The PDK used here is ASAP7 with modified .lib files: the timing, capacitance and power values were changed, while the .lef, .gds and wire RC files are unchanged. All results below are for the modified .lib, and differ from what the original PDK gives.

File: src/rtl/xbar_grant_ctrl_pkg.sv
// xbar_grant_ctrl_pkg: shared FSM state type and queue-count helper
package xbar_grant_ctrl_pkg;
  typedef enum logic {IDLE, BURST} state_t;
  function automatic int calc_num(input int id_width);
    return 1 << id_width;
  endfunction
endpackage

File: src/rtl/xbar_max_select.sv
// xbar_max_select: combinational argmax tree over (len, id) pairs, lower id wins ties
module xbar_max_select import xbar_grant_ctrl_pkg::*; #(
  parameter int LEN_WIDTH = 10,
  parameter int ID_WIDTH  = 5,
  localparam int NUM      = calc_num(ID_WIDTH)
) (
  input  logic [NUM*LEN_WIDTH-1:0] lens,
  output logic [LEN_WIDTH-1:0]     max_len,
  output logic [ID_WIDTH-1:0]      max_id
);
  // heap layout: leaves at NUM+k, node n merges 2n (lower ids) and 2n+1
  logic [LEN_WIDTH-1:0] node_len [1:2*NUM-1];
  logic [ID_WIDTH-1:0]  node_id  [1:2*NUM-1];
  always_comb begin
    for (int k = 0; k < NUM; k++) begin
      node_len[NUM+k] = lens[k*LEN_WIDTH +: LEN_WIDTH];
      node_id[NUM+k]  = ID_WIDTH'(k);
    end
    for (int n = NUM - 1; n >= 1; n--) begin
      node_len[n] = node_len[2*n+1] > node_len[2*n] ? node_len[2*n+1] : node_len[2*n];
      node_id[n]  = node_len[2*n+1] > node_len[2*n] ? node_id[2*n+1]  : node_id[2*n];
    end
  end
  assign max_len = node_len[1];
  assign max_id  = node_id[1];
endmodule

File: src/rtl/xbar_grant_ctrl.sv
// xbar_grant_ctrl: grants the longest queue to the output and streams a bounded burst
module xbar_grant_ctrl import xbar_grant_ctrl_pkg::*; #(
  parameter int LEN_WIDTH  = 10,
  parameter int ID_WIDTH   = 5,
  parameter int DATA_WIDTH = 32,
  parameter int MAX_BURST  = 16,
  localparam int NUM       = calc_num(ID_WIDTH)
) (
  input  logic                      clk,
  input  logic                      rst_n,
  input  logic [NUM*LEN_WIDTH-1:0]  q_len,
  input  logic [NUM*DATA_WIDTH-1:0] in_data,
  input  logic [NUM-1:0]            in_valid,
  output logic [NUM-1:0]            in_ready,
  output logic [DATA_WIDTH-1:0]     out_data,
  output logic                      out_valid,
  input  logic                      out_ready,
  output logic [ID_WIDTH-1:0]       out_id,
  output logic                      out_last,
  output logic                      busy
);
  localparam logic [LEN_WIDTH-1:0] MAX_B = LEN_WIDTH'(MAX_BURST);
  localparam logic [LEN_WIDTH-1:0] ONE   = LEN_WIDTH'(1);
  state_t               state, state_nxt;
  logic [ID_WIDTH-1:0]  sel_id;
  logic [LEN_WIDTH-1:0] beat_cnt, max_len, burst_len;
  logic [ID_WIDTH-1:0]  max_id;
  logic                 fire, grant;
  xbar_max_select #(.LEN_WIDTH(LEN_WIDTH), .ID_WIDTH(ID_WIDTH)) u_max (
    .lens    (q_len),
    .max_len (max_len),
    .max_id  (max_id)
  );
  assign burst_len = max_len > MAX_B ? MAX_B : max_len;
  assign grant     = state == IDLE && max_len != '0;
  assign busy      = state == BURST;
  assign out_id    = sel_id;
  assign out_valid = busy && in_valid[sel_id];
  assign out_data  = busy ? in_data[sel_id*DATA_WIDTH +: DATA_WIDTH] : '0;
  assign in_ready  = busy && out_ready ? NUM'(1) << sel_id : '0;
  assign out_last  = out_valid && beat_cnt == ONE;
  assign fire      = out_valid && out_ready;
  always_comb begin
    state_nxt = state == IDLE ? (grant ? BURST : IDLE) : (fire && beat_cnt == ONE ? IDLE : BURST);
  end
  always_ff @(posedge clk or negedge rst_n) begin
    if (!rst_n) begin
      state    <= IDLE;
      sel_id   <= '0;
      beat_cnt <= '0;
    end else begin
      state <= state_nxt;
      if (grant) begin
        sel_id   <= max_id;
        beat_cnt <= burst_len;
      end else if (fire) begin
        beat_cnt <= beat_cnt - ONE;
      end
    end
  end
endmodule
File: config.mk
export PLATFORM = asap7
export DESIGN_NAME = xbar_grant_ctrl
export DESIGN_NICKNAME = d
export VERILOG_FILES = /design/src/rtl/xbar_grant_ctrl_pkg.sv /design/src/rtl/xbar_max_select.sv /design/src/rtl/xbar_grant_ctrl.sv
export SDC_FILE = /design/constraint.sdc
export NUM_CORES = 1
export LEC_CHECK = 0
export BC_NLDM_LIB_FILES = /design/modified/asap7sc7p5t_AO_RVT_FF_nldm_211120.lib /design/modified/asap7sc7p5t_INVBUF_RVT_FF_nldm_220122.lib /design/modified/asap7sc7p5t_OA_RVT_FF_nldm_211120.lib /design/modified/asap7sc7p5t_SIMPLE_RVT_FF_nldm_211120.lib /design/modified/asap7sc7p5t_SEQ_RVT_FF_nldm_220123.lib
export BUFFER_PORTS_ARGS = -buffer_cell BUFx2_ASAP7_75t_R
export CAP_MARGIN = 0
export CORE_AREA = 1 1 49.2 49.4
export CORNER = BC
export DETAILED_ROUTE_END_ITERATION = 8
export DIE_AREA = 0 0 50.2 50.4
export GPL_TIMING_DRIVEN = 0
export SETUP_SLACK_MARGIN = 5.0
export SYNTH_ARGS = -nofsm -noshare
export SYNTH_HDL_FRONTEND = slang
export SYNTH_SLANG_ARGS = --single-unit
File: constraint.sdc
# times in ps, capacitances in fF
create_clock -name clk -period 1530 [get_ports clk]
set_input_delay 153 -clock clk [delete_from_list [all_inputs] [get_ports clk]]
set_output_delay 153 -clock clk [all_outputs]
set_load 1 [all_outputs]
File: asap7_excerpts/config.mk
# From asap7/config.mk (excerpt)
# The design's config.mk overrides what is set with ?=.
export DONT_USE_CELLS          = *x1p*_ASAP7* *xp*_ASAP7*
export DONT_USE_CELLS          += SDF* ICG*
export PLACE_DENSITY ?= 0.60
export MIN_ROUTING_LAYER       ?= M2
export MIN_CLK_ROUTING_LAYER   ?= M4
export MAX_ROUTING_LAYER       ?= M7
File: asap7_excerpts/tech.lef
# From asap7/lef/asap7_tech_1x_201209.lef (excerpt)
LAYER M1
  TYPE ROUTING ;
  DIRECTION VERTICAL ;
  PITCH 0.036 ;
  WIDTH 0.018 ;
END M1
LAYER M2
  TYPE ROUTING ;
  DIRECTION HORIZONTAL ;
  WIDTH 0.018 ;
  PITCH 0.045 0.036 ;
END M2
LAYER M3
  TYPE ROUTING ;
  DIRECTION VERTICAL ;
  PITCH 0.036 ;
  WIDTH 0.018 ;
END M3
LAYER M4
  TYPE ROUTING ;
  DIRECTION HORIZONTAL ;
  PITCH 0.048 ;
  WIDTH 0.024 ;
END M4
LAYER M5
  TYPE ROUTING ;
  DIRECTION VERTICAL ;
  PITCH 0.048 ;
  WIDTH 0.024 ;
END M5
LAYER M6
  TYPE ROUTING ;
  DIRECTION HORIZONTAL ;
  PITCH 0.064 ;
  WIDTH 0.032 ;
END M6
LAYER M7
  TYPE ROUTING ;
  DIRECTION VERTICAL ;
  PITCH 0.064 ;
  WIDTH 0.032 ;
  TYPE ROUTING ;
  DIRECTION VERTICAL ;
END M7
# From asap7/lef/asap7sc7p5t_28_R_1x_220121a.lef (excerpt)
SITE asap7sc7p5t
  CLASS CORE ;
  SIZE 0.054 BY 0.270 ;
END asap7sc7p5t
File: asap7_excerpts/setRC.tcl
# From asap7/setRC.tcl (excerpt)
# kohm/um and fF/um, for estimates until the routed wires are extracted.
set_layer_rc -layer M2 -resistance 4.62311E-02 -capacitance 1.84542E-01
set_layer_rc -layer M3 -resistance 3.63251E-02 -capacitance 1.53955E-01
set_layer_rc -layer M4 -resistance 2.03083E-02 -capacitance 1.89434E-01
set_layer_rc -layer M5 -resistance 1.93005E-02 -capacitance 1.71593E-01
set_layer_rc -layer M6 -resistance 1.18619E-02 -capacitance 1.76146E-01
set_layer_rc -layer M7 -resistance 1.25311E-02 -capacitance 1.47030E-01
set_wire_rc -signal -resistance 3.23151E-02 -capacitance 1.73323E-01
set_wire_rc -clock -resistance 5.13971E-02 -capacitance 1.44549E-01
File: asap7_excerpts/modified/cells.lib
/* modified .lib: these are not the original PDK's values */
/* An excerpt, not the whole library; the values are the modified ones that the flow read. It holds,
   for a selection of cell families, the type with the most total area after synthesis of the first
   run. Some cells of the worst setup path after synthesis of the first run are included. Delay
   tables are given for some arcs of that path, cut to the rows and columns near its slews and
   loads. Where several tables fit an arc's edges, the slowest sets its delay; tables that set no
   delay on this path are left out. Further tables are examples, with their first few index points
   only. Units and nominal conditions, the same in each file, are given once. Everything else is
   left out. */
/* /design/modified/asap7sc7p5t_AO_RVT_FF_nldm_211120.lib (modified) */
library (asap7sc7p5t_AO_RVT_FF_nldm_211120) {
  delay_model : table_lookup;
  capacitive_load_unit (1,ff);
  leakage_power_unit : "1pW";
  time_unit : "1ps";
  voltage_unit : "1V";
  nom_voltage : 0.77;
  lu_table_template (delay_template_7x7_x1) {
    variable_1 : input_net_transition;
    variable_2 : total_output_net_capacitance;
  }
  power_lut_template (power_template_7x7_x1) {
    variable_1 : input_transition_time;
    variable_2 : total_output_net_capacitance;
  }
  cell (AO21x1_ASAP7_75t_R) {
    area : 0.08748;
    leakage_power () {
      value : 110.72;
    }
    pin (Y) {
      direction : output;
      function : "(A1 * A2) + (B)";
      internal_power () {
        related_pin : "B";
        when : "(!A1 * !A2)";
        rise_power (power_template_7x7_x1) {
          index_1 ("5, 10");
          index_2 ("0.72, 1.44, 2.88");
          values ( \
            "0.0834572, 0.0873834, 0.0907883", \
            "0.0794499, 0.0826807, 0.0862049" \
          );
        }
      }
    }
    pin (A1) {
      direction : input;
      capacitance : 0.489806;
    }
    pin (A2) {
      direction : input;
      capacitance : 0.500997;
    }
    pin (B) {
      direction : input;
      capacitance : 0.501226;
    }
  }
  cell (AO221x1_ASAP7_75t_R) {
    area : 0.1458;
    pin (Y) {
      direction : output;
      function : "(A1 * A2) + (B1 * B2) + (C)";
      timing () {
        related_pin : "B2";
        timing_sense : positive_unate;
        timing_type : combinational;
        when : "(A1 * !A2 * B1 * !C)";
        cell_rise (delay_template_7x7_x1) {
          index_1 ("20, 40");
          index_2 ("1.44, 2.88, 5.76");
          values ( \
            "32.9962, 39.7365, 51.6834", \
            "37.0695, 43.8884, 56.0371" \
          );
        }
      }
    }
    pin (A1) {
      direction : input;
      capacitance : 0.414274;
    }
    pin (A2) {
      direction : input;
      capacitance : 0.387267;
    }
    pin (B1) {
      direction : input;
      capacitance : 0.450644;
    }
    pin (B2) {
      direction : input;
      capacitance : 0.424693;
    }
    pin (C) {
      direction : input;
      capacitance : 0.422185;
    }
  }
}
/* /design/modified/asap7sc7p5t_INVBUF_RVT_FF_nldm_220122.lib (modified) */
library (asap7sc7p5t_INVBUF_RVT_FF_nldm_211120) {
  lu_table_template (delay_template_7x7_x1) {
    variable_1 : input_net_transition;
    variable_2 : total_output_net_capacitance;
  }
  cell (BUFx2_ASAP7_75t_R) {
    area : 0.0729;
    leakage_power () {
      value : 94.8067;
    }
    pin (Y) {
      direction : output;
      function : "A";
    }
    pin (A) {
      direction : input;
      capacitance : 0.473174;
    }
  }
  cell (BUFx3_ASAP7_75t_R) {
    area : 0.08748;
    pin (Y) {
      direction : output;
      function : "A";
      timing () {
        related_pin : "A";
        timing_sense : positive_unate;
        timing_type : combinational;
        cell_rise (delay_template_7x7_x1) {
          index_1 ("5, 10, 20, 40");
          index_2 ("1.44, 2.88, 5.76, 11.52");
          values ( \
            "11.8311, 13.5361, 16.4919, 21.9129", \
            "13.3904, 15.0732, 18.0177, 23.4309", \
            "16.142, 17.8449, 20.8023, 26.1717", \
            "19.7849, 21.5511, 24.5417, 30.0052" \
          );
        }
      }
    }
    pin (A) {
      direction : input;
      capacitance : 0.568681;
    }
  }
  cell (INVx1_ASAP7_75t_R) {
    area : 0.04374;
    leakage_power () {
      value : 45.9888;
    }
    pin (Y) {
      direction : output;
      function : "!A";
      timing () {
        related_pin : "A";
        timing_sense : negative_unate;
        timing_type : combinational;
        cell_rise (delay_template_7x7_x1) {
          index_1 ("5, 10, 20");
          index_2 ("0.72, 1.44");
          values ( \
            "5.19954, 7.1766", \
            "6.6792, 8.86013", \
            "8.7732, 11.6701" \
          );
        }
      }
    }
    pin (A) {
      direction : input;
      capacitance : 0.690553;
    }
  }
}
/* /design/modified/asap7sc7p5t_OA_RVT_FF_nldm_211120.lib (modified) */
library (asap7sc7p5t_OA_RVT_FF_nldm_211120) {
  lu_table_template (delay_template_7x7_x1) {
    variable_1 : input_net_transition;
    variable_2 : total_output_net_capacitance;
  }
  cell (OA211x2_ASAP7_75t_R) {
    area : 0.11664;
    leakage_power () {
      value : 159.311;
    }
    pin (Y) {
      direction : output;
      function : "(A1 * B * C) + (A2 * B * C)";
    }
    pin (A1) {
      direction : input;
      capacitance : 0.476226;
    }
    pin (A2) {
      direction : input;
      capacitance : 0.501969;
    }
    pin (B) {
      direction : input;
      capacitance : 0.384575;
    }
    pin (C) {
      direction : input;
      capacitance : 0.39359;
    }
  }
  cell (OAI21x1_ASAP7_75t_R) {
    area : 0.11664;
    pin (Y) {
      direction : output;
      function : "(!A1 * !A2) + (!B)";
      timing () {
        related_pin : "B";
        timing_sense : negative_unate;
        timing_type : combinational;
        when : "(!A1 * A2)";
        cell_fall (delay_template_7x7_x1) {
          index_1 ("40, 80, 160");
          index_2 ("1.44, 2.88, 5.76, 11.52");
          values ( \
            "27.9839, 36.5849, 50.6883, 73.3853", \
            "35.0979, 46.5135, 64.7376, 94.2329", \
            "44.6335, 59.2751, 83.2432, 121.399" \
          );
        }
      }
    }
    pin (A1) {
      direction : input;
      capacitance : 1.0905;
    }
    pin (A2) {
      direction : input;
      capacitance : 0.94945;
    }
    pin (B) {
      direction : input;
      capacitance : 1.21342;
    }
  }
}
/* /design/modified/asap7sc7p5t_SIMPLE_RVT_FF_nldm_211120.lib (modified) */
library (asap7sc7p5t_SIMPLE_RVT_FF_nldm_250407) {
  lu_table_template (delay_template_7x7) {
    variable_1 : input_net_transition;
    variable_2 : total_output_net_capacitance;
  }
  power_lut_template (power_template_7x7) {
    variable_1 : input_transition_time;
    variable_2 : total_output_net_capacitance;
  }
  cell (AND2x2_ASAP7_75t_R) {
    area : 0.08748;
    cell_leakage_power : 192.832;
    leakage_power () {
      value : 192.832;
    }
    pin (Y) {
      direction : output;
      function : "(A * B)";
      internal_power () {
        related_pin : "B";
        rise_power (power_template_7x7) {
          index_1 ("5, 10");
          index_2 ("1.44, 2.88, 5.76");
          values ( \
            "0.392682, 0.405795, 0.418417", \
            "0.386745, 0.398207, 0.412105" \
          );
        }
      }
    }
    pin (A) {
      direction : input;
      capacitance : 0.378903;
    }
    pin (B) {
      direction : input;
      capacitance : 0.386597;
    }
  }
  cell (AND4x1_ASAP7_75t_R) {
    area : 0.10206;
    pin (Y) {
      direction : output;
      function : "(A * B * C * D)";
      timing () {
        related_pin : "C";
        timing_sense : positive_unate;
        timing_type : combinational;
        cell_rise (delay_template_7x7) {
          index_1 ("10, 20, 40");
          index_2 ("0.72, 1.44");
          values ( \
            "39.124, 44.265", \
            "41.6812, 46.809", \
            "45.5947, 50.887" \
          );
        }
      }
    }
    pin (A) {
      direction : input;
      capacitance : 0.440585;
    }
    pin (B) {
      direction : input;
      capacitance : 0.411286;
    }
    pin (C) {
      direction : input;
      capacitance : 0.410114;
    }
    pin (D) {
      direction : input;
      capacitance : 0.422138;
    }
  }
  cell (MAJx2_ASAP7_75t_R) {
    area : 0.13122;
    cell_leakage_power : 187.984;
    leakage_power () {
      value : 187.984;
    }
    pin (Y) {
      direction : output;
      function : "(A * B) + (A * C) + (B * C)";
      timing () {
        related_pin : "A";
        timing_sense : positive_unate;
        timing_type : combinational;
        cell_rise (delay_template_7x7) {
          index_1 ("5, 10");
          index_2 ("1.44, 2.88, 5.76");
          values ( \
            "26.7933, 30.9386, 38.0299", \
            "29.1219, 33.2608, 40.3349" \
          );
        }
      }
    }
    pin (A) {
      direction : input;
      capacitance : 0.673291;
    }
    pin (B) {
      direction : input;
      capacitance : 1.27571;
    }
    pin (C) {
      direction : input;
      capacitance : 1.0986;
    }
  }
  cell (NAND2x1_ASAP7_75t_R) {
    area : 0.08748;
    cell_leakage_power : 124.139;
    leakage_power () {
      value : 124.139;
    }
    pin (Y) {
      direction : output;
      function : "(!A) + (!B)";
    }
    pin (A) {
      direction : input;
      capacitance : 0.755286;
    }
    pin (B) {
      direction : input;
      capacitance : 0.756385;
    }
  }
  cell (NAND3x1_ASAP7_75t_R) {
    area : 0.16038;
    pin (Y) {
      direction : output;
      function : "(!A) + (!B) + (!C)";
      timing () {
        related_pin : "B";
        timing_sense : negative_unate;
        timing_type : combinational;
        cell_rise (delay_template_7x7) {
          index_1 ("20, 40");
          index_2 ("2.88, 5.76, 11.52");
          values ( \
            "27.6937, 38.3799, 59.4569", \
            "36.3027, 47.8718, 68.9588" \
          );
        }
      }
    }
    pin (A) {
      direction : input;
      capacitance : 0.994476;
    }
    pin (B) {
      direction : input;
      capacitance : 0.967372;
    }
    pin (C) {
      direction : input;
      capacitance : 0.933387;
    }
  }
  cell (NOR2x1_ASAP7_75t_R) {
    area : 0.08748;
    cell_leakage_power : 49.5427;
    leakage_power () {
      value : 49.5427;
    }
    pin (Y) {
      direction : output;
      function : "(!A * !B)";
      timing () {
        related_pin : "A";
        timing_sense : negative_unate;
        timing_type : combinational;
        cell_rise (delay_template_7x7) {
          index_1 ("5, 10");
          index_2 ("0.72, 1.44");
          values ( \
            "7.20765, 9.21438", \
            "8.5023, 10.5731" \
          );
        }
      }
    }
    pin (A) {
      direction : input;
      capacitance : 0.947813;
    }
    pin (B) {
      direction : input;
      capacitance : 0.960645;
    }
  }
  cell (OR3x1_ASAP7_75t_R) {
    area : 0.08748;
    cell_leakage_power : 164.543;
    leakage_power () {
      value : 164.543;
    }
    pin (Y) {
      direction : output;
      function : "(A) + (B) + (C)";
      timing () {
        related_pin : "A";
        timing_sense : positive_unate;
        timing_type : combinational;
        cell_rise (delay_template_7x7) {
          index_1 ("5, 10, 20");
          index_2 ("0.72, 1.44, 2.88");
          values ( \
            "12.8813, 15.5653, 20.5959", \
            "14.6959, 17.3833, 22.4236", \
            "17.1745, 19.9006, 25.0099" \
          );
        }
      }
    }
    pin (A) {
      direction : input;
      capacitance : 0.549104;
    }
    pin (B) {
      direction : input;
      capacitance : 0.515077;
    }
    pin (C) {
      direction : input;
      capacitance : 0.542865;
    }
  }
  cell (TIEHIx1_ASAP7_75t_R) {
    area : 0.04374;
    cell_leakage_power : 1.84212;
    leakage_power () {
      value : 1.84212;
    }
    pin (H) {
      direction : output;
      function : "1";
    }
  }
  cell (XNOR2x2_ASAP7_75t_R) {
    area : 0.16038;
    cell_leakage_power : 316.448;
    leakage_power () {
      value : 316.448;
    }
    pin (Y) {
      direction : output;
      function : "(A * B) + (!A * !B)";
      timing () {
        related_pin : "A";
        timing_sense : non_unate;
        timing_type : combinational;
        cell_rise (delay_template_7x7) {
          index_1 ("20, 40");
          index_2 ("1.44, 2.88");
          values ( \
            "39.9345, 43.7253", \
            "44.7946, 48.5848" \
          );
        }
      }
      internal_power () {
        related_pin : "B";
        rise_power (power_template_7x7) {
          index_1 ("5, 10, 20");
          index_2 ("1.44, 2.88");
          values ( \
            "1.12751, 1.1453", \
            "1.11674, 1.13347", \
            "1.11021, 1.12727" \
          );
        }
      }
    }
    pin (A) {
      direction : input;
      capacitance : 1.04977;
    }
    pin (B) {
      direction : input;
      capacitance : 0.98391;
    }
  }
}
/* /design/modified/asap7sc7p5t_SEQ_RVT_FF_nldm_220123.lib (modified) */
library (asap7sc7p5t_SEQ_RVT_FF_nldm_220123) {
  lu_table_template (delay_template_7x7) {
    variable_1 : input_net_transition;
    variable_2 : total_output_net_capacitance;
  }
  cell (DFFASRHQNx1_ASAP7_75t_R) {
    area : 0.37908;
    leakage_power () {
      value : 265.033;
    }
    pin (QN) {
      direction : output;
      function : "IQN";
      timing () {
        related_pin : "CLK";
        timing_sense : non_unate;
        timing_type : rising_edge;
        cell_rise (delay_template_7x7) {
          index_1 ("5, 10, 20");
          index_2 ("0.72, 1.44, 2.88");
          values ( \
            "56.8936, 62.3327, 71.3103", \
            "59.2269, 64.6815, 73.6634", \
            "63.3969, 68.8522, 77.8333" \
          );
        }
      }
    }
    pin (CLK) {
      direction : input;
      capacitance : 0.377364;
    }
    pin (D) {
      direction : input;
      capacitance : 0.467572;
    }
    pin (RESETN) {
      direction : input;
      capacitance : 0.602182;
    }
    pin (SETN) {
      direction : input;
      capacitance : 0.873345;
    }
    ff (IQN,IQNN) {
      clear : "!SETN";
      clocked_on : "CLK";
      next_state : "!D";
      preset : "!RESETN";
    }
  }
}
Results with the modified .lib:
# The excerpt's cells in the synthesized netlist of the first run
synth_cell_usage:
  columns: ["cell_type", "count", "area_um2"]
  rows:
  - ["AO21x1", 682, 59.661]
  - ["AO221x1", 280, 40.824]
  - ["AND2x2", 412, 36.042]
  - ["XNOR2x2", 200, 32.076]
  - ["BUFx2", 313, 22.818]
  - ["OA211x2", 188, 21.928]
  - ["NAND2x1", 141, 12.335]
  - ["INVx1", 258, 11.285]
  - ["OR3x1", 115, 10.060]
  - ["MAJx2", 67, 8.792]
  - ["DFFASRHQNx1", 16, 6.065]
  - ["AND4x1", 56, 5.715]
  - ["NOR2x1", 48, 4.199]
  - ["OAI21x1", 36, 4.199]
  - ["NAND3x1", 20, 3.208]
  - ["BUFx3", 23, 2.012]
  - ["TIEHIx1", 1, 0.044]
  - ["types not in the excerpt (36)", 1049, 130.899]
  - ["total", 3905, 412.162]

# Worst setup path after synthesis of the first run, arc by arc
# No wires, ideal clock.
synth_path_start:
  path_type: "input to register"
  input_arrival_ps: 153.0
synth_arcs:
  columns: ["cell_type", "arc", "edges", "in_slew_ps", "fanout", "load_cap_fF", "cell_delay_ps"]
  rows:
  - ["BUFx3", "A->Y", "rise->rise", 0.0, 5, 4.83, 14.0]
  - ["XNOR2x1", "A->Y", "rise->rise", 13.1, 1, 0.38, 26.4]
  - ["OA211x2", "B->Y", "rise->rise", 17.2, 3, 1.14, 41.5]
  - ["AND5x1", "D->Y", "rise->rise", 17.7, 2, 1.42, 58.2]
  - ["AO221x1", "B2->Y", "rise->rise", 29.0, 3, 1.57, 35.4]
  - ["BUFx3", "A->Y", "rise->rise", 21.9, 10, 6.42, 21.8]
  - ["OAI21x1", "A2->Y", "rise->fall", 16.5, 8, 6.04, 36.3]
  - ["AOI21x1", "A2->Y", "fall->rise", 72.3, 4, 3.54, 40.9]
  - ["XNOR2x2", "B->Y", "rise->fall", 53.2, 1, 0.39, 49.5]
  - ["OA211x2", "C->Y", "fall->fall", 11.2, 2, 1.34, 54.6]
  - ["NAND3x1", "B->Y", "fall->rise", 20.8, 9, 4.29, 33.3]
  - ["OAI21x1", "B->Y", "rise->fall", 49.1, 7, 5.01, 50.0]
  - ["[9 not listed]", null, null, null, null, null, null]
  - ["OA21x2", "B->Y", "rise->rise", 29.7, 7, 3.86, 46.0]
  - ["OA31x2", "A3->Y", "rise->rise", 30.3, 8, 5.16, 58.7]
  - ["AOI211x1", "A2->Y", "rise->fall", 39.9, 4, 3.40, 49.7]
  - ["XOR2x2", "A->Y", "fall->rise", 66.9, 1, 0.69, 56.5]
  - ["AND5x2", "D->Y", "rise->rise", 12.7, 2, 1.27, 53.5]
  - ["AO22x2", "B2->Y", "rise->rise", 20.9, 5, 2.55, 33.4]
  - ["AND3x2", "C->Y", "rise->rise", 18.7, 2, 1.48, 40.5]
  - ["AO21x2", "B->Y", "rise->rise", 19.1, 5, 3.62, 28.6]
  - ["XNOR2x2", "A->Y", "rise->rise", 23.2, 3, 2.84, 44.4]
  - ["AO31x2", "A1->Y", "rise->rise", 22.0, 1, 0.41, 26.6]
  - ["AND4x1", "C->Y", "rise->rise", 11.1, 1, 0.57, 38.3]
  - ["BUFx3", "A->Y", "rise->rise", 17.2, 1, 0.47, 14.2]
synth_capture:
  t_arrival_ps: 1491.2
  t_required_ps: 1507.6
  slack_ps: 16.4

Results with the modified .lib:
==> key figures, run 1 <==
Logic synthesis
  – Post-Synthesis Cells: 3905
  – Largest cells by area after synthesis: AO21x1 14%, AO221x1 9.9%, AND2x2 8.7%
  – Yosys top cell by area: AO21x1
  – Yosys warnings: 1
  – Register area share after synthesis: 1.47%
  – Main synth FF type: DFFASRHQNx1
  – Yosys top cell area share: 14.5%
  – Mean Syn Cell Area: 0.106 um^2
  – Post-synth cell types: 53
  – Synthesized cell area: 412 um^2
  – Ys async rst share: 100%
  – Yosys reg bits: 16

Power
  – Switching power: roughly 1.4 mW
  – Leak: 552 nW
  – Internal power: 1.20 mW
  – Combinational fraction of design power: 98.1%
  – Flop pwr share: under 10%
  – Worst VDD drop: 2.92 mV
  – Clk pwr share: less than 1%
  – Net Sw Frac: 54.7%
  – Pwr Total: 2.64 mW
  – Pwr Density: 4800 nW/um^2

Drt
  – Drt drc: 0
  – Final ANT Viol Nets: 0
  – Via density: 8.59
  – Wire length per cell: 4.93 um
  – DRT iter0 DRCs: 1464
  – Final wirelength: 29.5 mm
  – Vias: 51.4k
  – Pre-antenna DRT Iters: 5

Hold path
  – Worst min path class: reg -> reg
  – Hold Path Stages: 2

Clocking
  – CTS root buf: BUFx16f
  – Clk slew on worst S/H paths: 7 ps
  – CTS tree: built
  – Hold-fix buffers, CTS: 0
  – CTS sink count: 16
  – Cts bufs inserted: 3
  – Worst-Skew Late Latency: 31 ps
  – Maximum clock path buffer count: 2
  – Max H-tree Level: 1

GRT
  – First-pass GRT wire length: approximately 37 mm
  – Vias in the first global route: 44.7k
  – Largest net degree at the start of global routing: 17
  – GRT Util Overall: 13.1%
  – Total gr overflow: 0

Critical path
  – Critical path's largest stage delay: ~65 ps
  – Critical Path RT: 1539 ps
  – CP Buf/Inv Count: 11
  – Top delay family on crit path: compound AO/OA/AOI/OAI gates
  – Crit path depth: 41
  – CP Max Fanout: 8
  – CP Launch Type: input port
  – Kind of critical path: in -> reg
  – Reg2reg path depth: 16
  – CP most frequent cell: OA211x2
  – CP max stage cell: OA211x2
  – Critical Path AT: 1515 ps
  – Crit end category: flip-flop

Final layout
  – Nets: roughly 6.9k
  – Fraction of layout cells with a size suffix above 1: 57.9%
  – Sequential Area: 6.07 um^2
  – ANT cells: 0
  – FILL cells: between 10k and 15k
  – Layout area overhead: 33.4%
  – Area of the multi-input gates: about 370 um^2

Die
  – Die Y: 50.4 um
  – Die footprint: between 2000 and 3000 um^2
  – Die W: about 50 um
  – Starting Density: between 15 and 20%
  – IO Pins: 1451
  – Cell Rows: 178
  – Core footprint: 2310 um^2

STA
  – Worst slew pin tran: 114 ps
  – Final Setup Violations: 0
  – Part of the cycle the worst path needs: between 90% and 100%
  – RSZ-0062 raised after global routing: false
  – Final hold vios: 0
  – Crit path time final: 1506 ps
  – F_max: 664 MHz
  – Final Skew: about 1.3 ps
  – Max-slew violations: 0
  – Max_slew headroom: 64.3%
  – WHS: around 87 ps

Place
  – Routability cong.: 0.694
  – Detailed Place HPWL: 26.1 mm
  – Port Buf Inserts: ~1.4k

Flow run
  – Max_cap viols: 0

Outcome
  – Status: finished clean
-- state kept, by name (all words and copies together), names as in the netlist --
register	flops
beat_cnt	10
busy	1
out_id	5
-- stage by stage --
stage / setup slack [ps] / TNS [ps] / util, % / std cells / instance area (um^2)
4_1_cts: 5.06 / 0 / 23.1 / 5850 / 536
3_3_place_gp: -107 / -1430 / 23.0 / 5813 / 531
2_1_floorplan: 16.4 / 0 / - / 3920 / 413
5_1_grt: 0.750 / 0 / 23.8 / 5986 / 550
3_5_place_dp: -116 / -1573 / 23.0 / 5813 / 531
6_report: 24.1 / 0 / 23.8 / 5986 / 550
-- power groups by stage --
stage               registers, mW  logic (mW)  clock network, mW
floorplan                  0.0256        1.70                  0
global placement           0.0278        2.43                  0
CTS                        0.0278        2.49             0.0218
detailed placement         0.0279        2.45                  0
global route               0.0283        2.68             0.0222
finish                     0.0278        2.59             0.0218
-- worst register-to-register path: stages, from the launching register on --
cell and delay [ps]:
DFFASRHQNx1 71, BUFx2 30, BUFx2 32, NOR2x1 67, AO21x1 38, AO221x1 23
AND3x1 33, OR3x1 25, AND3x1 40, BUFx2 20, NAND2x1 29, INVx1 19
AND4x1 52, AND3x1 44, AND3x1 39, XNOR2x2 39, AND2x2 26
-- cells in the final DEF, fill, tap and decap left out, drive strengths merged, types with 67 or more instances in the layout --
cell	instances
BUF	1961
AO21	685
AND2	412
AO221	280
INV	258
AND3	243
XNOR2	216
OA211	188
NAND2	142
OR3	117
AO22	106
AOI21	105
OR2	82
OA21	80
XOR2	77
MAJ	67
-- layout make-up --
type	instances	area share, %
Buffer	343	4.74
Clock buffer	3	0.175
Multi-Input combinational cell	3289	67.5
Tie cell	16	0.127
Inverter	258	2.05
Tap cell	446	2.36
Sequential cell	16	1.10
Timing Repair Buffer	1615	22.0
-- repair_timing --
action,CTS,global route
pin swaps,25,118
setup buffers,34,132
resized for setup,6,47
cloned,0,4
endpoints found under the setup margin,16,15
hold endpoints to repair,0,0
-- path summary, 6_finish.rpt --
check	from	slack, ps	to
worst max-delay path	q_len[159]	24	beat_cnt[2]
worst min-delay path	busy	87	beat_cnt[4]
worst max register to register	out_id[0]	881	beat_cnt[9]
worst min register to register	busy	87	beat_cnt[4]
max in group asynchronous	rst_n	1400	beat_cnt[1]
min in group asynchronous	rst_n	115	beat_cnt[7]
-- synthesized netlist by cell type (5+ instances only) --
master and instances:
AND2x2 412, AND3x1 242, AND4x1 56, AND5x1 13, AO211x2 21, AO21x1 682, AO221x1 280, AO222x2 5
AO22x1 105, AO31x2 25, AO32x1 21, AOI211x1 20, AOI21x1 105, AOI221x1 18, AOI22x1 66, BUFx2 313
BUFx3 23, DFFASRHQNx1 16, INVx1 258, MAJx2 67, NAND2x1 141, NAND3x1 20, NOR2x1 48, NOR3x1 20
OA211x2 188, OA21x2 80, OA222x2 13, OA22x2 14, OA31x2 9, OAI21x1 36, OAI22x1 9, OR2x2 82
OR3x1 115, OR4x1 60, XNOR2x1 16, XNOR2x2 200, XOR2x2 76
-- metal layers --
layer  GRT usage [%]  vias to the layer above  part of all wire [%]  wire, um
M4              6.12                     1198                    13      3930
M3              26.0                     5043                    45     13400
M1                 -                    18000                     -         -
M7              1.13                        -                   1.0       296
M5              8.77                       40                    12      3420
M2              22.9                    27100                    29      8470
M6             0.101                       28                 0.081        24
-- logic make-up (layout without fill, tap and decap cells) --
| family | count (synthesis) | in the layout | share of synthesized area (%) |
|---|---|---|---|
| AOI/OAI and AO/OA | 1702 | 1703 | 48.5 |
| and+or+nand+nor | 1225 | 1226 | 27.5 |
| buffers and inverters | 601 | 2219 | 8.98 |
| xor gates and xnor gates | 293 | 293 | 11.5 |
| adders and majority gates | 67 | 67 | 2.13 |
| DFF | 16 | 16 | 1.47 |
| other | 1 | 16 | 0.0106 |
(Power assumes the default switching activity.)
==> inputs of run 2 (changes only) <==
--- a/config.mk
+++ b/config.mk
@@ -8,12 +8,14 @@
 export BC_NLDM_LIB_FILES = /design/modified/asap7sc7p5t_AO_RVT_FF_nldm_211120.lib /design/modified/asap7sc7p5t_INVBUF_RVT_FF_nldm_220122.lib /design/modified/asap7sc7p5t_OA_RVT_FF_nldm_211120.lib /design/modified/asap7sc7p5t_SIMPLE_RVT_FF_nldm_211120.lib /design/modified/asap7sc7p5t_SEQ_RVT_FF_nldm_220123.lib
 export BUFFER_PORTS_ARGS = -buffer_cell BUFx2_ASAP7_75t_R
 export CAP_MARGIN = 0
-export CORE_AREA = 1 1 49.2 49.4
+export CORE_AREA = 1 1 48.4 48.6
 export CORNER = BC
 export DETAILED_ROUTE_END_ITERATION = 8
-export DIE_AREA = 0 0 50.2 50.4
+export DIE_AREA = 0 0 49.4 49.6
 export GPL_TIMING_DRIVEN = 0
 export SETUP_SLACK_MARGIN = 5.0
 export SYNTH_ARGS = -nofsm -noshare
 export SYNTH_HDL_FRONTEND = slang
+export SYNTH_HIERARCHICAL = 1
+export SYNTH_MINIMUM_KEEP_SIZE = 0
 export SYNTH_SLANG_ARGS = --single-unit
Results with the modified .lib:
==> key figures, run 2 <==
Logic synthesis
  – Yosys top cell by area: AO21x1 (unchanged)
  – Post-Synthesis Cells: 4137 (was 3905)
  – Post-synth cell types: 54 (was 53)
  – Commonest cells post-synth: 795 x AO21x1, 352 x AND2x2, 332 x BUFx2 (was 682 x AO21x1, 412 x AND2x2, 313 x BUFx2)
  – Largest cells by area after synthesis: AO21x1 16%, AO221x1 9.0%, AND2x2 7.1% (was AO21x1 14%, AO221x1 9.9%, AND2x2 8.7%)
  – Mean Syn Cell Area: 0.104 um^2 (was 0.106 um^2)
  – Yosys warnings: 33 (was 1)
  – Register area share after synthesis: 1.40% (was 1.47%)
  – Yosys reg bits: 16 (unchanged)
  – Synthesized cell area: 432 um^2 (was 412 um^2)
  – Ys async rst share: 100% (unchanged)
  – Main synth FF type: DFFASRHQNx1 (unchanged)
  – Yosys top cell area share: 16.1% (was 14.5%)
  – Most frequent cell after synthesis: AO21x1 (unchanged)

Clocking
  – Maximum clock path buffer count: 2 (unchanged)
  – CTS tree: built (unchanged)
  – Max H-tree Level: 1 (unchanged)
  – Clk slew on worst S/H paths: 7 ps (about the same)
  – Cts bufs inserted: 3 (unchanged)
  – CTS sink count: 16 (unchanged)
  – Hold-fix buffers, CTS: 0 (unchanged)
  – CTS root buf: BUFx16f (unchanged)
  – Worst-Skew Late Latency: 29 ps (was 31 ps)

STA
  – Max_slew headroom: 67.4% (was 64.3%)
  – Part of the cycle the worst path needs: 99.9% (was 98.4%)
  – Final WS setup: 1.73 ps (was 24.1 ps)
  – Final hold vios: 0 (unchanged)
  – Crit path time final: 1528 ps (was 1506 ps)
  – Max-slew violations: 0 (unchanged)
  – RSZ-0062 raised after global routing: true (was false)
  – Final Setup Violations: 0 (unchanged)
  – Worst slew pin tran: 104 ps (was 114 ps)
  – Final Skew: 0.873 ps (was 1.29 ps)
  – F_max: 654 MHz (was 664 MHz)
  – Total negative setup slack: 0 ps (unchanged)

GRT
  – Total gr overflow: 0 (unchanged)
  – First-pass GRT wire length: 38.9 mm (was 37.1 mm)
  – GRT Util Overall: 14.1% (was 13.1%)
  – Largest net degree at the start of global routing: 17 (unchanged)
  – Vias in the first global route: 48.0k (was 44.7k)

Drt
  – DRT iter0 DRCs: 1737 (was 1464)
  – Wire length per cell: 4.89 um (was 4.93 um)
  – Drt drc: 0 (unchanged)
  – Via density: 8.66 (was 8.59)
  – Pre-antenna DRT Iters: 5 (unchanged)
  – Final ANT Viol Nets: 0 (unchanged)
  – Vias: 54.5k (was 51.4k)
  – Final wirelength: 30.8 mm (was 29.5 mm)

Power
  – Pwr Total: 2.30 mW (was 2.64 mW)
  – Worst VDD drop: 2.67 mV (was 2.92 mV)
  – Leak: 576 nW (was 552 nW)
  – Pwr Density: 3970 nW/um^2 (was 4800 nW/um^2)

Die
  – Die footprint: 2450 um^2 (was 2530 um^2)
  – Die W: 49.4 um (was 50.2 um)
  – Die Y: 49.6 um (was 50.4 um)
  – Cell Rows: 176 (was 178)
  – Starting Density: 19.2% (was 17.8%)
  – IO Pins: 1451 (unchanged)
  – Core footprint: 2250 um^2 (was 2310 um^2)

Critical path
  – CP Buf/Inv Count: 5 (was 11)
  – Crit end category: flip-flop (unchanged)
  – Critical Path AT: 1535 ps (was 1515 ps)
  – CP Max Fanout: 10 (was 8)
  – Critical path's largest stage delay: 63 ps (was 65 ps)
  – CP most frequent cell: OA211x2 (unchanged)
  – CP Launch Type: input port (unchanged)
  – Top delay family on crit path: compound AO/OA/AOI/OAI gates (unchanged)
  – Critical Path RT: 1537 ps (was 1539 ps)
  – CP max stage cell: OA211x2 (unchanged)
  – Kind of critical path: in -> reg (unchanged)

Final layout
  – Reg with most FFs: beat_cnt (unchanged)
  – Final Cell Area: 579 um^2 (was 550 um^2)
  – Fraction of layout cells with a size suffix above 1: 57.2% (was 57.9%)
  – FILL cells: 10.6k (about the same)
  – Nets: 7233 (was 6921)
  – Layout area overhead: 34.1% (was 33.4%)
  – ANT cells: 0 (unchanged)
  – Most frequent cells in the layout: 1733 x BUFx2, 772 x AO21x1, 346 x AND2x2, 293 x INVx1, 281 x BUFx3 (was 1756 x BUFx2, 669 x AO21x1, 407 x AND2x2, 280 x AO221x1, 258 x INVx1)
  – Most common cell after layout, fill and taps aside: BUFx2 (unchanged)
  – Largest register FFs: 10 (unchanged)

Outcome
  – Status: finished clean (unchanged)

Place
  – Port Buf Inserts: 1450 (was 1447)
  – Worst slack at placement: -125 ps (was -116 ps)
  – Placed cell areas: 552 um^2 (was 531 um^2)
  – Routability cong.: 0.704 (was 0.694)
  – Detailed Place HPWL: 26.9 mm (was 26.1 mm)

Hold path
  – Worst min path class: reg -> reg (unchanged)

Flow run
  – Max_cap viols: 0 (unchanged)
## run 2: changes by cell type after synthesis, moves of 31 or more
cell and delta:
INVx1 +35, AND2x2 -60, OA22x2 +39, AOI22x1 -34, AO21x1 +113, NAND2x1 +31
AND3x1 -33, XNOR2x2 -49, OA21x2 +45
## run 2: logic make-up (layout without fill, tap and decap cells)
family,count (synthesis),in the layout,synth area share [%]
adder cells (fa/ha/maj),59,59,1.79
flip-flops,16,16,1.40
buffers and inverters,650,2350,9.23
AND/OR/NAND/NOR,1242,1242,26.7
XOR/XNOR,222,222,8.30
other,1,16,0.0101
AO/OA/AOI/OAI,1947,1948,52.6
## run 2: repair_timing
action | CTS | global route
setup buffers | 101 | 141
endpoints found under the setup margin | 16 | 16
gates cloned | 2 | 6
resized for setup | 44 | 95
pin swaps | 80 | 161
## run 2: cell type report
type,instances,area [um^2],share of cell area [%]
multi-input combinational,3471,389,67.2
timing repair buffer,1699,129,22.3
buffer,353,27.6,4.76
inverter,294,12.9,2.22
tap,441,12.9,2.22
sequential,16,6.07,1.05
clock buffer,4,1.14,0.196
tie,16,0.700,0.121
## run 2: metal layers
| metal | track usage (%) | wire length [um] | vias up |
|---|---|---|---|
| M7 | 0.114 | 29 | - |
| M6 | 0.526 | 127 | 12 |
| M5 | 8.16 | 3020 | 32 |
| M4 | 7.49 | 4520 | 1225 |
| M3 | 27.1 | 13600 | 5349 |
| M2 | 26.4 | 9480 | 28800 |
| M1 | - | - | 19100 |
## run 2: tightest hold or removal path: stages (launching register included)
cell and delay, ps:
DFFASRHQNx1 66, INVx1 8, AO21x1 23
## run 2: power breakdown
part / switching (mW) / internal [mW] / leakage [nW] / total, mW
Combinational: 1.19 / 1.06 / 572 / 2.24
Clock: 0.00527 / 0.0193 / 1.23 / 0.0245
Sequential: 0.00782 / 0.0214 / 2.46 / 0.0292
## run 2: metrics by stage
stage	hold WS [ps]	cells	util (%)
after detailed placement	79.1	6043	24.5
final	80.7	6294	25.7
after CTS	80.0	6150	25.0
after global routing	84.1	6294	25.7
after global placement	78.3	6043	24.5
after floorplan	75.5	4152	-
## run 2: path summary, 6_finish.rpt
path	startpoint	to	slack, ps	cells past startpoint
worst min-delay path	beat_cnt[6]	beat_cnt[6]	81	2
min in group asynchronous	rst_n	beat_cnt[7]	117	1
worst min register to register	beat_cnt[6]	beat_cnt[6]	81	2
worst max register to register	out_id[3]	beat_cnt[2]	1104	7
worst max-delay path	q_len[248]	beat_cnt[8]	2	37
max in group asynchronous	rst_n	out_id[2]	1400	1
==> inputs of run 3 (changes only) <==
--- a/config.mk
+++ b/config.mk
@@ -5,15 +5,16 @@
 export SDC_FILE = /design/constraint.sdc
 export NUM_CORES = 1
 export LEC_CHECK = 0
+export ABC_AREA = 1
 export BC_NLDM_LIB_FILES = /design/modified/asap7sc7p5t_AO_RVT_FF_nldm_211120.lib /design/modified/asap7sc7p5t_INVBUF_RVT_FF_nldm_220122.lib /design/modified/asap7sc7p5t_OA_RVT_FF_nldm_211120.lib /design/modified/asap7sc7p5t_SIMPLE_RVT_FF_nldm_211120.lib /design/modified/asap7sc7p5t_SEQ_RVT_FF_nldm_220123.lib
 export BUFFER_PORTS_ARGS = -buffer_cell BUFx2_ASAP7_75t_R
-export CAP_MARGIN = 0
-export CORE_AREA = 1 1 48.4 48.6
+export CAP_MARGIN = 20
+export CORE_AREA = 1 1 48.6 48.8
 export CORNER = BC
 export DETAILED_ROUTE_END_ITERATION = 8
-export DIE_AREA = 0 0 49.4 49.6
+export DIE_AREA = 0 0 49.6 49.8
 export GPL_TIMING_DRIVEN = 0
-export SETUP_SLACK_MARGIN = 5.0
+export SETUP_SLACK_MARGIN = 2.0
 export SYNTH_ARGS = -nofsm -noshare
 export SYNTH_HDL_FRONTEND = slang
 export SYNTH_HIERARCHICAL = 1
Results with the modified .lib:
==> key figures, run 3 <==
Outcome
  – Status: finished clean (unchanged)

Critical path
  – CP Max Fanout: 10 (unchanged)
  – Critical Path AT: 1238 ps (was 1535 ps)
  – CP max stage cell: XOR2x2 (was OA211x2)
  – CP Launch Type: input port (unchanged)
  – R2R Setup Slk: 1202 ps (was 1104 ps)
  – Critical Path RT: 1538 ps (was 1537 ps)
  – Crit end category: flip-flop (unchanged)
  – CP most frequent cell: NOR2x1 (was OA211x2)
  – Kind of critical path: in -> reg (unchanged)
  – R2R Path Start: out_id[0] (was out_id[3])
  – FF-to-FF End: beat_cnt[5] (was beat_cnt[2])
  – CP Buf/Inv Count: 9 (was 5)
  – Critical path launch point: q_len[184] (was q_len[248])
  – Reg2reg path depth: 13 (was 7)
  – Critical path's largest stage delay: 53 ps (was 63 ps)
  – Top delay family on crit path: simple AND/OR/NAND/NOR gates (was compound AO/OA/AOI/OAI gates)

Logic synthesis
  – Yosys reg bits: 16 (unchanged)
  – Yosys top cell area share: 30.2% (was 16.1%)
  – Ys async rst share: 100% (unchanged)
  – Synthesized cell area: 543 um^2 (was 432 um^2)
  – Yosys top cell by area: NOR2x1 (was AO21x1)
  – Register area share after synthesis: 1.12% (was 1.40%)
  – Post-Synthesis Cells: 5314 (was 4137)
  – Commonest cells post-synth: 1871 x NOR2x1, 673 x NAND2x1, 632 x NOR3x1 (was 795 x AO21x1, 352 x AND2x2, 332 x BUFx2)
  – Post-synth cell types: 41 (was 54)
  – Main synth FF type: DFFASRHQNx1 (unchanged)
  – Mean Syn Cell Area: 0.102 um^2 (was 0.104 um^2)
  – Largest cells by area after synthesis: NOR2x1 30%, NOR3x1 19%, NAND2x1 11% (was AO21x1 16%, AO221x1 9.0%, AND2x2 7.1%)
  – Most frequent cell after synthesis: NOR2x1 (was AO21x1)
  – Yosys warnings: 33 (unchanged)

GRT
  – M3 Usage GRT: 28.7% (was 27.1%)
  – GR Util M4: 8.77% (was 7.49%)
  – Vias in the first global route: 49.4k (was 48.0k)
  – M2 Use GR: 24.8% (was 26.4%)
  – Top Usage Layer GRT: M3 (unchanged)
  – GRT Util Overall: 14.8% (was 14.1%)
  – Largest net degree at the start of global routing: 17 (unchanged)
  – Total gr overflow: 0 (unchanged)
  – First-pass GRT wire length: 40.8 mm (was 38.9 mm)

Final layout
  – FILL cells: 10.9k (was 10.6k)
  – Layout area overhead: 21.9% (was 34.1%)
  – Most frequent cells in the layout: 1871 x NOR2x1, 1641 x BUFx2, 673 x NAND2x1, 632 x NOR3x1, 512 x INVx1 (was 1733 x BUFx2, 772 x AO21x1, 346 x AND2x2, 293 x INVx1, 281 x BUFx3)
  – ANT cells: 0 (unchanged)
  – Fraction of layout cells with a size suffix above 1: 29.9% (was 57.2%)
  – Nets: 8147 (was 7233)
  – Largest register FFs: 10 (unchanged)
  – Reg with most FFs: beat_cnt (unchanged)
  – Most common cell after layout, fill and taps aside: NOR2x1 (was BUFx2)

STA
  – RSZ-0062 raised after global routing: false (was true)
  – Final Setup Violations: 0 (unchanged)
  – Worst slew pin tran: 105 ps (was 104 ps)
  – Part of the cycle the worst path needs: 80.4% (was 99.9%)
  – Max_slew headroom: 67.1% (was 67.4%)
  – Max-slew violations: 0 (unchanged)
  – WHS: 77.6 ps (was 80.7 ps)
  – Crit path time final: 1230 ps (was 1528 ps)
  – Final Skew: 1.14 ps (was 0.873 ps)
  – Final WS setup: 300 ps (was 1.73 ps)
  – Total negative setup slack: 0 ps (unchanged)
  – F_max: 813 MHz (was 654 MHz)
  – Final hold vios: 0 (unchanged)

Hold path
  – Hold wc startpoint: beat_cnt[9] (was beat_cnt[6])
  – Hold Path Stages: 3 (was 2)
  – Worst min path class: reg -> reg (unchanged)
  – Endpoint, Worst Hold: beat_cnt[9] (was beat_cnt[6])

Place
  – Routability cong.: 0.743 (was 0.704)
  – Port Buf Inserts: 1434 (was 1450)
  – Worst slack at placement: 278 ps (was -125 ps)
  – Detailed Place HPWL: 28.9 mm (was 26.9 mm)

Power
  – Combinational fraction of design power: 98.1% (was 97.7%)
  – Internal power: 0.838 mW (was 1.10 mW)
  – Flop pwr share: 1.0% (was 1.3%)
  – Net Sw Frac: 66.5% (was 52.2%)
  – Clk pwr share: 0.9% (was 1.1%)
  – Worst VDD drop: 1.76 mV (was 2.67 mV)
  – Pwr Total: 2.50 mW (was 2.30 mW)
  – Switching power: 1.66 mW (was 1.20 mW)
  – Leak: 492 nW (was 576 nW)
  – Pwr Density: 3780 nW/um^2 (was 3970 nW/um^2)

Die
  – Die footprint: 2470 um^2 (was 2450 um^2)
  – Starting Density: 24.0% (was 19.2%)
  – Die W: 49.6 um (was 49.4 um)
  – Cell Rows: 176 (unchanged)
  – Die Y: 49.8 um (was 49.6 um)
  – IO Pins: 1451 (unchanged)
  – Core footprint: 2260 um^2 (was 2250 um^2)

Clocking
  – Hold-fix buffers, CTS: 0 (unchanged)
  – Post-cts resize count: 0 (was 44)
  – Worst-Skew Late Latency: 31 ps (was 29 ps)
  – Maximum clock path buffer count: 2 (unchanged)
  – CTS tree: built (unchanged)
  – Clk slew on worst S/H paths: 7 ps (about the same)
  – Max H-tree Level: 1 (unchanged)
  – Cts bufs inserted: 3 (unchanged)
  – Post-CTS Setup Inserts: 0 (was 101)
  – CTS sink count: 16 (unchanged)
  – CTS root buf: BUFx16f (unchanged)

Drt
  – Pre-antenna DRT Iters: 5 (unchanged)
  – Via density: 7.51 (was 8.66)
  – Drt drc: 0 (unchanged)
  – Final ANT Viol Nets: 0 (unchanged)
  – Wire length per cell: 4.43 um (was 4.89 um)
  – Final wirelength: 32.0 mm (was 30.8 mm)
  – Vias: 54.1k (was 54.5k)
  – DRT iter0 DRCs: 615 (was 1737)

Flow run
  – Max_cap viols: 0 (unchanged)
[run 3: cell types whose count changed after synthesis, sizes merged, moves of 267 or more]
cell,delta
NOR2,+1884
AO21,-719
NOR3,+646
NAND2,+529
AND2,-325
AO221,-267
[run 3: stage by stage]
step,utilization (%),cell area (um^2),std cells
floorplan,-,543,5329
global route,29.3,662,7207
CTS,29.3,662,7207
global placement,29.2,661,7204
finish,29.3,662,7207
detailed placement,29.2,661,7204
[run 3: worst max path at each step]
stage,cells past startpoint,slack [ps],endpoint
global placement,51,288,beat_cnt[9]
CTS,51,314,beat_cnt[9]
global route,56,249,beat_cnt[9]
floorplan,49,401,beat_cnt[5]
detailed placement,51,278,beat_cnt[9]
finish,51,300,beat_cnt[5]
[run 3: worst min-delay path, delay by kind of cell (launching register included)]
family                 cells  cell delay, ps
buffers and inverters      1              13
flip-flops                 1              59
AND/OR/NAND/NOR            2              22
[run 3: layout make-up]
class                      count  area [um^2]  area share [%]
clock buffer                   3        0.962           0.145
tie                           16        0.700           0.106
tap                          441         12.9            1.94
sequential                    16         6.07           0.917
multi-input combinational   4419          483            73.0
inverter                     541         24.2            3.65
buffer                       337         29.5            4.46
timing repair buffer        1434          105            15.8
[run 3: kinds of logic after synthesis]
group                      share of synthesized area [%]
AOI/OAI and AO/OA                                   19.2
xor gates and xnor gates                           0.693
adders and majority gates                          0.338
buffers and inverters                               9.89
DFF                                                 1.12
other                                            0.00806
and+or+nand+nor                                     68.7
[run 3: per-layer routing]
metal / vias to the layer above / routed length, um
M1: 20200 / -
M2: 28600 / 9230
M3: 4063 / 14200
M4: 1206 / 4300
M5: 18 / 4200
M6: 8 / 16
M7: - / 1
[run 3: power by group through the flow]
stage | combinational, mW | sequential [mW] | clock (mW)
6_report | 2.45 | 0.0259 | 0.0217
5_1_grt | 2.56 | 0.0264 | 0.0225
4_1_cts | 2.46 | 0.0259 | 0.0218
3_5_place_dp | 2.46 | 0.0261 | 0
3_3_place_gp | 2.44 | 0.0261 | 0
2_1_floorplan | 1.69 | 0.0252 | 0
